**src/rtl/unidade_controle_geogenius_pkg.sv**
```systemverilog
// Types shared by the GeoGenius control unit and the datapath debug decoder.
package geogenius_pkg;

    typedef enum logic [3:0] {
        INICIAL  = 4'd0,
        PREPARA  = 4'd1,
        ESPERA   = 4'd2,
        REGISTRA = 4'd3,
        COMPARA  = 4'd4,
        ACERTO   = 4'd5,
        ERRO     = 4'd6,
        MOSTRA   = 4'd7,
        PROXIMA  = 4'd8,
        FIM      = 4'd9
    } estado_t;

    localparam int MAX_ERROS_DEFAULT = 1;

    typedef struct packed {
        logic zera_contador_jogada;
        logic zera_contador_score;
        logic zera_timer_resultado;
        logic zera_timeout;
        logic zeraR;
        logic zera_tempo_de_jogo;
        logic conta_jogada;
        logic conta_score;
        logic conta_timer_resultado;
        logic conta_timeout;
        logic registraR;
        logic liga_led;
        logic mostra_tempo_de_jogo;
        logic acertou;
        logic errou;
        logic pronto;
    } saidas_t;

    function automatic logic [3:0] incr_sat(input logic [3:0] v);
        return (v == 4'hF) ? v : v + 4'd1;
    endfunction

endpackage

```
**src/rtl/unidade_controle_geogenius_if.sv**
```systemverilog
// Control-unit <-> datapath bundle: status flags in, strobes and indications out.
interface unidade_controle_geogenius_if;

    logic       iniciar;
    logic       fez_jogada;
    logic       jogada_igual_memoria;
    logic       deu_timeout;
    logic       ultima_jogada;
    logic       fim_timer_resultado;

    logic       zera_contador_jogada;
    logic       zera_contador_score;
    logic       zera_timer_resultado;
    logic       zera_timeout;
    logic       zeraR;
    logic       zera_tempo_de_jogo;
    logic       conta_jogada;
    logic       conta_score;
    logic       conta_timer_resultado;
    logic       conta_timeout;
    logic       registraR;
    logic       liga_led;
    logic       mostra_tempo_de_jogo;
    logic       acertou;
    logic       errou;
    logic       pronto;
    logic [3:0] db_estado;

    modport master (
        input  iniciar, fez_jogada, jogada_igual_memoria, deu_timeout,
               ultima_jogada, fim_timer_resultado,
        output zera_contador_jogada, zera_contador_score, zera_timer_resultado,
               zera_timeout, zeraR, zera_tempo_de_jogo, conta_jogada, conta_score,
               conta_timer_resultado, conta_timeout, registraR, liga_led,
               mostra_tempo_de_jogo, acertou, errou, pronto, db_estado
    );

    modport slave (
        output iniciar, fez_jogada, jogada_igual_memoria, deu_timeout,
               ultima_jogada, fim_timer_resultado,
        input  zera_contador_jogada, zera_contador_score, zera_timer_resultado,
               zera_timeout, zeraR, zera_tempo_de_jogo, conta_jogada, conta_score,
               conta_timer_resultado, conta_timeout, registraR, liga_led,
               mostra_tempo_de_jogo, acertou, errou, pronto, db_estado
    );

endinterface

```
**src/rtl/unidade_controle_geogenius.sv**
```systemverilog
// Moore control unit sequencing one 8-play GeoGenius round with an error limit.
// Define GEOGENIUS_TEMPO_DE_JOGO_EN to drive zera_tempo_de_jogo/mostra_tempo_de_jogo.
//
// state    | meaning
// INICIAL  | idle, waiting for iniciar
// PREPARA  | clear datapath, error counter and result flag
// ESPERA   | LED on, timeout running, waiting for a play
// REGISTRA | load the play into the datapath register
// COMPARA  | compare the registered play with memory
// ACERTO   | count score, result flag = 1
// ERRO     | count an error, result flag = 0
// MOSTRA   | show acertou/errou until the result timer expires
// PROXIMA  | advance to the next play
// FIM      | game over, pronto asserted until iniciar
module unidade_controle_geogenius
    import geogenius_pkg::*;
#(
    parameter int MAX_ERROS = MAX_ERROS_DEFAULT
) (
    input  logic                         clock,
    input  logic                         reset,
    unidade_controle_geogenius_if.master bus
);

`ifdef GEOGENIUS_TEMPO_DE_JOGO_EN
    localparam logic TEMPO_EN = 1'b1;
`else
    localparam logic TEMPO_EN = 1'b0;
`endif

    localparam logic [3:0] MAX_ERROS_4 = 4'(MAX_ERROS);

    estado_t    estado_q, estado_d;
    logic [3:0] erros_q, erros_d;
    logic       flag_q, flag_d;
    saidas_t    saidas_q, saidas_d;

    // Outputs are registered from the next state, so they always equal a decode of estado_q.
    function automatic saidas_t decodifica(input estado_t e, input logic f);
        saidas_t s;
        s = '0;
        case (e)
            PREPARA: begin
                s.zera_contador_jogada = 1'b1;
                s.zera_contador_score  = 1'b1;
                s.zera_timer_resultado = 1'b1;
                s.zera_timeout         = 1'b1;
                s.zeraR                = 1'b1;
                s.zera_tempo_de_jogo   = TEMPO_EN;
            end
            ESPERA: begin
                s.liga_led      = 1'b1;
                s.conta_timeout = 1'b1;
            end
            REGISTRA: begin
                s.registraR    = 1'b1;
                s.zera_timeout = 1'b1;
            end
            ACERTO: begin
                s.conta_score          = 1'b1;
                s.zera_timer_resultado = 1'b1;
            end
            ERRO: begin
                s.zera_timer_resultado = 1'b1;
                s.zera_timeout         = 1'b1;
            end
            MOSTRA: begin
                s.conta_timer_resultado = 1'b1;
                s.acertou               = f;
                s.errou                 = ~f;
            end
            PROXIMA: begin
                s.conta_jogada = 1'b1;
                s.zera_timeout = 1'b1;
                s.zeraR        = 1'b1;
            end
            FIM: begin
                s.pronto               = 1'b1;
                s.mostra_tempo_de_jogo = TEMPO_EN;
                s.acertou              = f;
                s.errou                = ~f;
            end
            default: s = '0;
        endcase
        return s;
    endfunction

    always_comb begin
        estado_d = estado_q;
        erros_d  = erros_q;
        flag_d   = flag_q;
        case (estado_q)
            INICIAL:  if (bus.iniciar) estado_d = PREPARA;
            PREPARA: begin
                erros_d  = '0;
                flag_d   = 1'b0;
                estado_d = ESPERA;
            end
            ESPERA: begin
                if (bus.fez_jogada)       estado_d = REGISTRA;
                else if (bus.deu_timeout) estado_d = ERRO;
            end
            REGISTRA: estado_d = COMPARA;
            COMPARA:  estado_d = bus.jogada_igual_memoria ? ACERTO : ERRO;
            ACERTO: begin
                flag_d   = 1'b1;
                estado_d = MOSTRA;
            end
            ERRO: begin
                flag_d   = 1'b0;
                erros_d  = incr_sat(erros_q);
                estado_d = MOSTRA;
            end
            MOSTRA: begin
                if (bus.fim_timer_resultado) begin
                    if (erros_q == MAX_ERROS_4 || bus.ultima_jogada) estado_d = FIM;
                    else                                             estado_d = PROXIMA;
                end
            end
            PROXIMA:  estado_d = ESPERA;
            FIM:      if (bus.iniciar) estado_d = PREPARA;
            default:  estado_d = INICIAL;
        endcase
        saidas_d = decodifica(estado_d, flag_d);
    end

    always_ff @(posedge clock or negedge reset) begin
        if (!reset) begin
            estado_q <= INICIAL;
            erros_q  <= '0;
            flag_q   <= 1'b0;
            saidas_q <= '0;
        end else begin
            estado_q <= estado_d;
            erros_q  <= erros_d;
            flag_q   <= flag_d;
            saidas_q <= saidas_d;
        end
    end

    assign bus.zera_contador_jogada  = saidas_q.zera_contador_jogada;
    assign bus.zera_contador_score   = saidas_q.zera_contador_score;
    assign bus.zera_timer_resultado  = saidas_q.zera_timer_resultado;
    assign bus.zera_timeout          = saidas_q.zera_timeout;
    assign bus.zeraR                 = saidas_q.zeraR;
    assign bus.zera_tempo_de_jogo    = saidas_q.zera_tempo_de_jogo;
    assign bus.conta_jogada          = saidas_q.conta_jogada;
    assign bus.conta_score           = saidas_q.conta_score;
    assign bus.conta_timer_resultado = saidas_q.conta_timer_resultado;
    assign bus.conta_timeout         = saidas_q.conta_timeout;
    assign bus.registraR             = saidas_q.registraR;
    assign bus.liga_led              = saidas_q.liga_led;
    assign bus.mostra_tempo_de_jogo  = saidas_q.mostra_tempo_de_jogo;
    assign bus.acertou               = saidas_q.acertou;
    assign bus.errou                 = saidas_q.errou;
    assign bus.pronto                = saidas_q.pronto;
    assign bus.db_estado             = estado_q;

endmodule

```
**src/flat_wrapper.sv**
```systemverilog
// flat-port wrapper written by rule: the top's interface ports become plain ports
module unidade_controle_geogenius_flat import geogenius_pkg::*;
#(
    parameter int MAX_ERROS = MAX_ERROS_DEFAULT
)
  (clock, reset, bus_iniciar, bus_fez_jogada, bus_jogada_igual_memoria, bus_deu_timeout, bus_ultima_jogada, bus_fim_timer_resultado, bus_zera_contador_jogada, bus_zera_contador_score, bus_zera_timer_resultado, bus_zera_timeout, bus_zeraR, bus_zera_tempo_de_jogo, bus_conta_jogada, bus_conta_score, bus_conta_timer_resultado, bus_conta_timeout, bus_registraR, bus_liga_led, bus_mostra_tempo_de_jogo, bus_acertou, bus_errou, bus_pronto, bus_db_estado);
  unidade_controle_geogenius_if bus_i ();
  input  logic clock;
  input  logic reset;
  input wire logic [$bits(bus_i.iniciar)-1:0] bus_iniciar;
  input wire logic [$bits(bus_i.fez_jogada)-1:0] bus_fez_jogada;
  input wire logic [$bits(bus_i.jogada_igual_memoria)-1:0] bus_jogada_igual_memoria;
  input wire logic [$bits(bus_i.deu_timeout)-1:0] bus_deu_timeout;
  input wire logic [$bits(bus_i.ultima_jogada)-1:0] bus_ultima_jogada;
  input wire logic [$bits(bus_i.fim_timer_resultado)-1:0] bus_fim_timer_resultado;
  output wire logic [$bits(bus_i.zera_contador_jogada)-1:0] bus_zera_contador_jogada;
  output wire logic [$bits(bus_i.zera_contador_score)-1:0] bus_zera_contador_score;
  output wire logic [$bits(bus_i.zera_timer_resultado)-1:0] bus_zera_timer_resultado;
  output wire logic [$bits(bus_i.zera_timeout)-1:0] bus_zera_timeout;
  output wire logic [$bits(bus_i.zeraR)-1:0] bus_zeraR;
  output wire logic [$bits(bus_i.zera_tempo_de_jogo)-1:0] bus_zera_tempo_de_jogo;
  output wire logic [$bits(bus_i.conta_jogada)-1:0] bus_conta_jogada;
  output wire logic [$bits(bus_i.conta_score)-1:0] bus_conta_score;
  output wire logic [$bits(bus_i.conta_timer_resultado)-1:0] bus_conta_timer_resultado;
  output wire logic [$bits(bus_i.conta_timeout)-1:0] bus_conta_timeout;
  output wire logic [$bits(bus_i.registraR)-1:0] bus_registraR;
  output wire logic [$bits(bus_i.liga_led)-1:0] bus_liga_led;
  output wire logic [$bits(bus_i.mostra_tempo_de_jogo)-1:0] bus_mostra_tempo_de_jogo;
  output wire logic [$bits(bus_i.acertou)-1:0] bus_acertou;
  output wire logic [$bits(bus_i.errou)-1:0] bus_errou;
  output wire logic [$bits(bus_i.pronto)-1:0] bus_pronto;
  output wire logic [$bits(bus_i.db_estado)-1:0] bus_db_estado;
  assign bus_i.iniciar = bus_iniciar;
  assign bus_i.fez_jogada = bus_fez_jogada;
  assign bus_i.jogada_igual_memoria = bus_jogada_igual_memoria;
  assign bus_i.deu_timeout = bus_deu_timeout;
  assign bus_i.ultima_jogada = bus_ultima_jogada;
  assign bus_i.fim_timer_resultado = bus_fim_timer_resultado;
  assign bus_zera_contador_jogada = bus_i.zera_contador_jogada;
  assign bus_zera_contador_score = bus_i.zera_contador_score;
  assign bus_zera_timer_resultado = bus_i.zera_timer_resultado;
  assign bus_zera_timeout = bus_i.zera_timeout;
  assign bus_zeraR = bus_i.zeraR;
  assign bus_zera_tempo_de_jogo = bus_i.zera_tempo_de_jogo;
  assign bus_conta_jogada = bus_i.conta_jogada;
  assign bus_conta_score = bus_i.conta_score;
  assign bus_conta_timer_resultado = bus_i.conta_timer_resultado;
  assign bus_conta_timeout = bus_i.conta_timeout;
  assign bus_registraR = bus_i.registraR;
  assign bus_liga_led = bus_i.liga_led;
  assign bus_mostra_tempo_de_jogo = bus_i.mostra_tempo_de_jogo;
  assign bus_acertou = bus_i.acertou;
  assign bus_errou = bus_i.errou;
  assign bus_pronto = bus_i.pronto;
  assign bus_db_estado = bus_i.db_estado;
  unidade_controle_geogenius #(.MAX_ERROS(MAX_ERROS)) u_core (.clock(clock), .reset(reset), .bus(bus_i));
endmodule
```
**config.mk**
```make
export PLATFORM = ihp-sg13g2
export DESIGN_NAME = unidade_controle_geogenius_flat
export DESIGN_NICKNAME = d
export VERILOG_FILES = /design/src/rtl/unidade_controle_geogenius_pkg.sv /design/src/rtl/unidade_controle_geogenius_if.sv /design/src/rtl/unidade_controle_geogenius.sv /design/src/flat_wrapper.sv
export SDC_FILE = /design/constraint.sdc
export NUM_CORES = 1
export LEC_CHECK = 0
export BUFFER_PORTS_ARGS = -buffer_cell sg13g2_buf_4
export CAP_MARGIN = 5
export CORE_AREA = 25 25 88 91
export DETAILED_ROUTE_END_ITERATION = 7
export DIE_AREA = 0 0 113 116
export PLACE_DENSITY = 0.77
export SYNTH_ARGS = -nofsm -noshare
export SYNTH_HDL_FRONTEND = slang
export SYNTH_SLANG_ARGS = --single-unit
```
**constraint.sdc**
```tcl
create_clock -name clock -period 1.4 [get_ports clock]
set_clock_uncertainty 0.1 [all_clocks]
set_input_delay 0.28 -clock clock [delete_from_list [all_inputs] [get_ports clock]]
set_output_delay 0.28 -clock clock [all_outputs]
set_load 0.03 [all_outputs]
```
# Word-level counts from Yosys, hierarchy flattened
# Index checks and enable logic that the tools add are counted.
[totals] register_bits=22 in_bits=8 output_inout_bits=20 elab_cells=71
[op_classes] addsub=1 n_eq_ne=20 muxes=21 bitwise=1 reduce_logical=12
[op_table] cell="$eq A4 B3 Y1 const B" n=7
[op_table] cell="$pmux W4 S7" n=1
[op_table] cell="$eq A4 B4 Y1 const B" n=5
[op_table] cell="$mux W4" n=5
[op_table] cell="$eq A4 B2 Y1 const B" n=4
[op_table] cell="$eq A4 B1 Y1 const B" n=3
[op_table] cell="$reduce_or A2 Y1" n=6
[op_table] cell="$mux W1" n=10
[op_table] cell="$pmux W4 S2" n=1
[op_table] cell="$mux W2" n=3
[op_table] cell="$add A4 B1 Y4 const B" n=1
[op_table] cell="$logic_not A4 Y1" n=1
[op_table] cell="$reduce_or A4 Y1" n=1
[op_table] cell="$reduce_or A3 Y1" n=1
[op_table] cell="$ne A2 B2 Y1 const B" n=1
[op_table] cell="$pmux W1 S2" n=1
[op_table] cell="$reduce_and A2 Y1" n=1
[op_table] cell="$reduce_bool A2 Y1" n=1
[op_table] cell="$logic_or A1 B1 Y1" n=1
[op_table] cell="$not A1 Y1" n=1

# Longest topological paths before layout
[depth] depth_word=8 mapped_depth=8 ltp_nobuf=7

# Worst setup path after synthesis
# Ideal clock, no wire load.
[synth_path] path_type="register to register" startpoint="register u_core.estado_q[1], in the netlist u_core.bus.db_estado[1]" endpoint="register u_core.saidas_q, in the netlist u_core.bus.zera_timer_resultado" setup_time_ns=0.115 arrival_time_ns=1.048 t_required_ns=1.185 setup_slack_ns=0.136 stages_incl_launch_ff=8 n_path_buf=1 synth_period_minus_slack_ns=1.264 path_cell_list="dfrbpq_1 -> buf_16 -> and2_2 -> a221oi_1 -> a21o_2 -> nor3_2 -> nor2b_2 -> or3_1"
[synth_rtl] element="start: declaration" line_no="unidade_controle_geogenius.sv:33" source="estado_t estado_q, estado_d;"
[synth_rtl] element="start signal: assignment" line_no="unidade_controle_geogenius.sv:134" source="estado_q <= estado_d;"
[synth_rtl] element="end signal: assignment" line_no="unidade_controle_geogenius.sv:137" source="saidas_q <= saidas_d;"
[synth_rtl] element="end: declaration" line_no="unidade_controle_geogenius.sv:36" source="saidas_t saidas_q, saidas_d;"

==> impl_results.md <==
* Port Buf Inserts at 25
* # resized after CTS at 0
* Slew HR at 0.9215
* Area Overhead vs Synth at 18.49%
* Commonest cells after routing, fill and taps aside: buf_4 (25), dfrbpq_1 (21), a21oi_1 (9), o21ai_1 (9), buf_1 (8)
* Synth Instances at 111
* Setup crit end kind: flip-flop
* WL/cell at 23.80 um
* CP required at 1.38 ns
* Num ports at 28
* # hold bufs at CTS at 0
* Nets at 155
* Crit path launch: u_core.bus.db_estado[1]$_DFF_PN0_
* Finish-stage setup viols at 0
* PD cells at 1104 mW/mm2
* Antenna violation net count after detailed routing at 0
* Setup TNS at 0 ns
* Critical Path Fanout Max at 7
* Critical path's largest stage delay at 0.26 ns
* Cell taking the most area after synthesis: dfrbpq_1
* Synthesized cell area at 0.001972 mm2
* Final hold vios at 0
* CTS tree: done
* Largest net degree at the start of global routing at 9
* R2R Setup Slk at 0.11 ns
* RSZ-0062 raised after global routing: no
* Dpl hpwl at 2.825 mm
* Final core utilization at 0.5828
* Share of layout cells above drive strength 1 at 0.2770
* Root Driver: buf_2
* CP Class: flip-flop to flip-flop
* Slew Limit Fails at 0
* R2R cell count at 7
* Sink Count at 21
* Die Ht at 116 um
* CP endpoint: u_core.bus.zera_timer_resultado$_DFF_PN0_
* Filler cells at 218
* Rows at 17
* Total die area at 0.01311 mm2
* Sequential share of the synthesized area at 0.5216
* Metal2 wire length at 1.840 mm
* CTS buffer count at 5
* Post-synthesis register bit count at 21
* Peak supply drop at 5285 uV
* Vias in the first global route at 876
* Highest routed layer: Metal4
* Worst-Margin Slew at 0.1968 ns
* Initial antenna violation count at 0
* Dpl cell area at 0.002273 mm2
* Synth Warn # at 1
* Worst-path cell chain: buf_2, nand2_1, o21ai_1, and2_1, nor3_2, nor2b_2, or3_1
* Detail Route Metal4 WL at 149 um
* Critical path data arrival time at 1.28 ns
* Clock latency on the worst-skew pair at 0.19 ns
* DR vias at 898
* Commonest non-fill, non-tap cell in the layout: buf_4
* # diodes at 0
* Core Box Area at 0.004010 mm2
* Setup bufs post-CTS at 0
* Worst setup SP type: flip-flop
* Tapcell count at 0
* Top post-synthesis cells by area: dfrbpq_1 (52%), buf_16 (4.6%), a21oi_1 (4.1%)
* Slowest CP cell: dfrbpq_1
* DRT Pass-1 Iters at 4
* CTS max path bufs at 2
* Final WL at 3.523 mm
* Grt ovf at 0
* DRC at 0
* RR Endpoint: u_core.bus.zera_timer_resultado$_DFF_PN0_
* Tot GR Track Use at 0.03906
* Fmax at 773.2 MHz
* Status: complete, no violations
* Vias per cell at 6.068
* Post-Syn Area per Cell at 17.77 um2
* Min-delay worst type: input port to flip-flop
* Lkg Pwr at 119.5 nW
* Max-cap violations at 0
* Max-fanout violation count at 0
* Final min period at 1.293 ns
* Routed wl Metal3 at 1.532 mm
* Tot Pwr at 2.580 mW
* Initial Utilization at 0.4919
* Gpl congestion at 0.4968
* H-tree depth at 2
* Period utilization at 0.9238
* Clock slew at reported path FFs at 0.07 ns
* Synth unique cells at 30
* Final Cell Area at 0.002337 mm2
* DR iter-0 viols at 104
* Chip Width at 113 um
* First-pass GRT wire length at 5.587 mm
* Share of the synthesized area in the top cell type at 0.5216
* R2r startpoint: u_core.bus.db_estado[1]$_DFF_PN0_
synth_stat cells, drive strengths merged:
master  count
a21o        3
nor2b       8
xor2        1
buf         7
a221oi      1
nor3        4
a22oi       2
and2        5
a21oi       9
o21ai       9
or3         1
tielo       1
nand2       7
or2         2
xnor2       1
dfrbpq     21
inv         4
and3        4
nand2b      7
mux2        1
nand3       6
nor2        7
logic make-up after synthesis:
family                    after synthesis  synth area share
muxes                                   1          0.009200
AOI/OAI and AO/OA                      24            0.1214
DFF                                    21            0.5216
buffers and inverters                  11           0.08464
other                                   1          0.003680
xor gates and xnor gates                2           0.01472
and+or+nand+nor                        51            0.2447
per-stage QoR:
stage | worst slack (ns) | hold WS (ns) | std cells
after floorplan | 0.1364 | 0.2109 | 112
after global placement | 0.1420 | 0.2355 | 140
after detailed placement | 0.1450 | 0.2412 | 140
after CTS | 0.1258 | 0.1670 | 148
after global routing | 0.004166 | 0.1483 | 148
final | 0.1067 | 0.1744 | 148
layer usage:
layer | vias up | track usage
Metal3 | 30 | 0.05935
Metal5 | - | 0
Metal2 | 409 | 0.1009
Metal1 | 459 | -
Metal4 | 0 | 0
worst min-delay path by stage:
stage,start,endpoint,slack (ns),cells after the start
after floorplan,u_core.flag_q$_DFF_PN0_,u_core.flag_q$_DFF_PN0_,0.21,2
after CTS,bus_fez_jogada,u_core.bus.registraR$_DFF_PN0_,0.17,2
after global placement,u_core.erros_q[3]$_DFFE_PN0P_,u_core.erros_q[3]$_DFFE_PN0P_,0.24,2
final,bus_fez_jogada,u_core.bus.registraR$_DFF_PN0_,0.17,2
after detailed placement,u_core.erros_q[1]$_DFFE_PN0P_,u_core.erros_q[1]$_DFFE_PN0P_,0.24,2
after global routing,bus_fez_jogada,u_core.bus.registraR$_DFF_PN0_,0.15,2
area by class of cell:
| cell class | instances | area (um2) | area share |
|---|---|---|---|
| Clock buffer | 5 | 45.36 | 0.01941 |
| Clock inverter | 3 | 16.33 | 0.006988 |
| Inverter | 4 | 23.59 | 0.01009 |
| Multi-Input combinational cell | 78 | 769.3 | 0.3292 |
| Sequential cell | 21 | 1029 | 0.4402 |
| Tie cell | 2 | 14.52 | 0.006211 |
| Timing Repair Buffer | 35 | 439.1 | 0.1879 |
where the power goes:
| part | switching (mW) | total (mW) | internal (mW) |
|---|---|---|---|
| clock | 0.126 | 0.204 | 0.0780 |
| sequential | 0.124 | 1.26 | 1.13 |
| combinational | 0.599 | 1.12 | 0.519 |
| total | 0.849 | 2.58 | 1.73 |
critical path: cells and delay by family (launching register included):
family / cells / cell delay, ns
compound gates: 1 / 0.15
buf+inv: 1 / 0.15
simple gates: 5 / 0.53
flops: 1 / 0.26
state kept, by name, summed over array words and instances (netlist names):
signal / count
u_core.bus.conta_jogada: 1
u_core.bus.conta_score: 1
u_core.bus.errou: 1
u_core.bus.zera_contador_jogada: 1
u_core.bus.registraR: 1
u_core.bus.zeraR: 1
u_core.bus.liga_led: 1
u_core.flag_q: 1
u_core.bus.db_estado: 4
u_core.bus.zera_timer_resultado: 1
u_core.erros_q: 4
u_core.bus.pronto: 1
u_core.bus.zera_timeout: 1
u_core.bus.acertou: 1
u_core.bus.conta_timer_resultado: 1
Power figures use the tool's default switching activity.
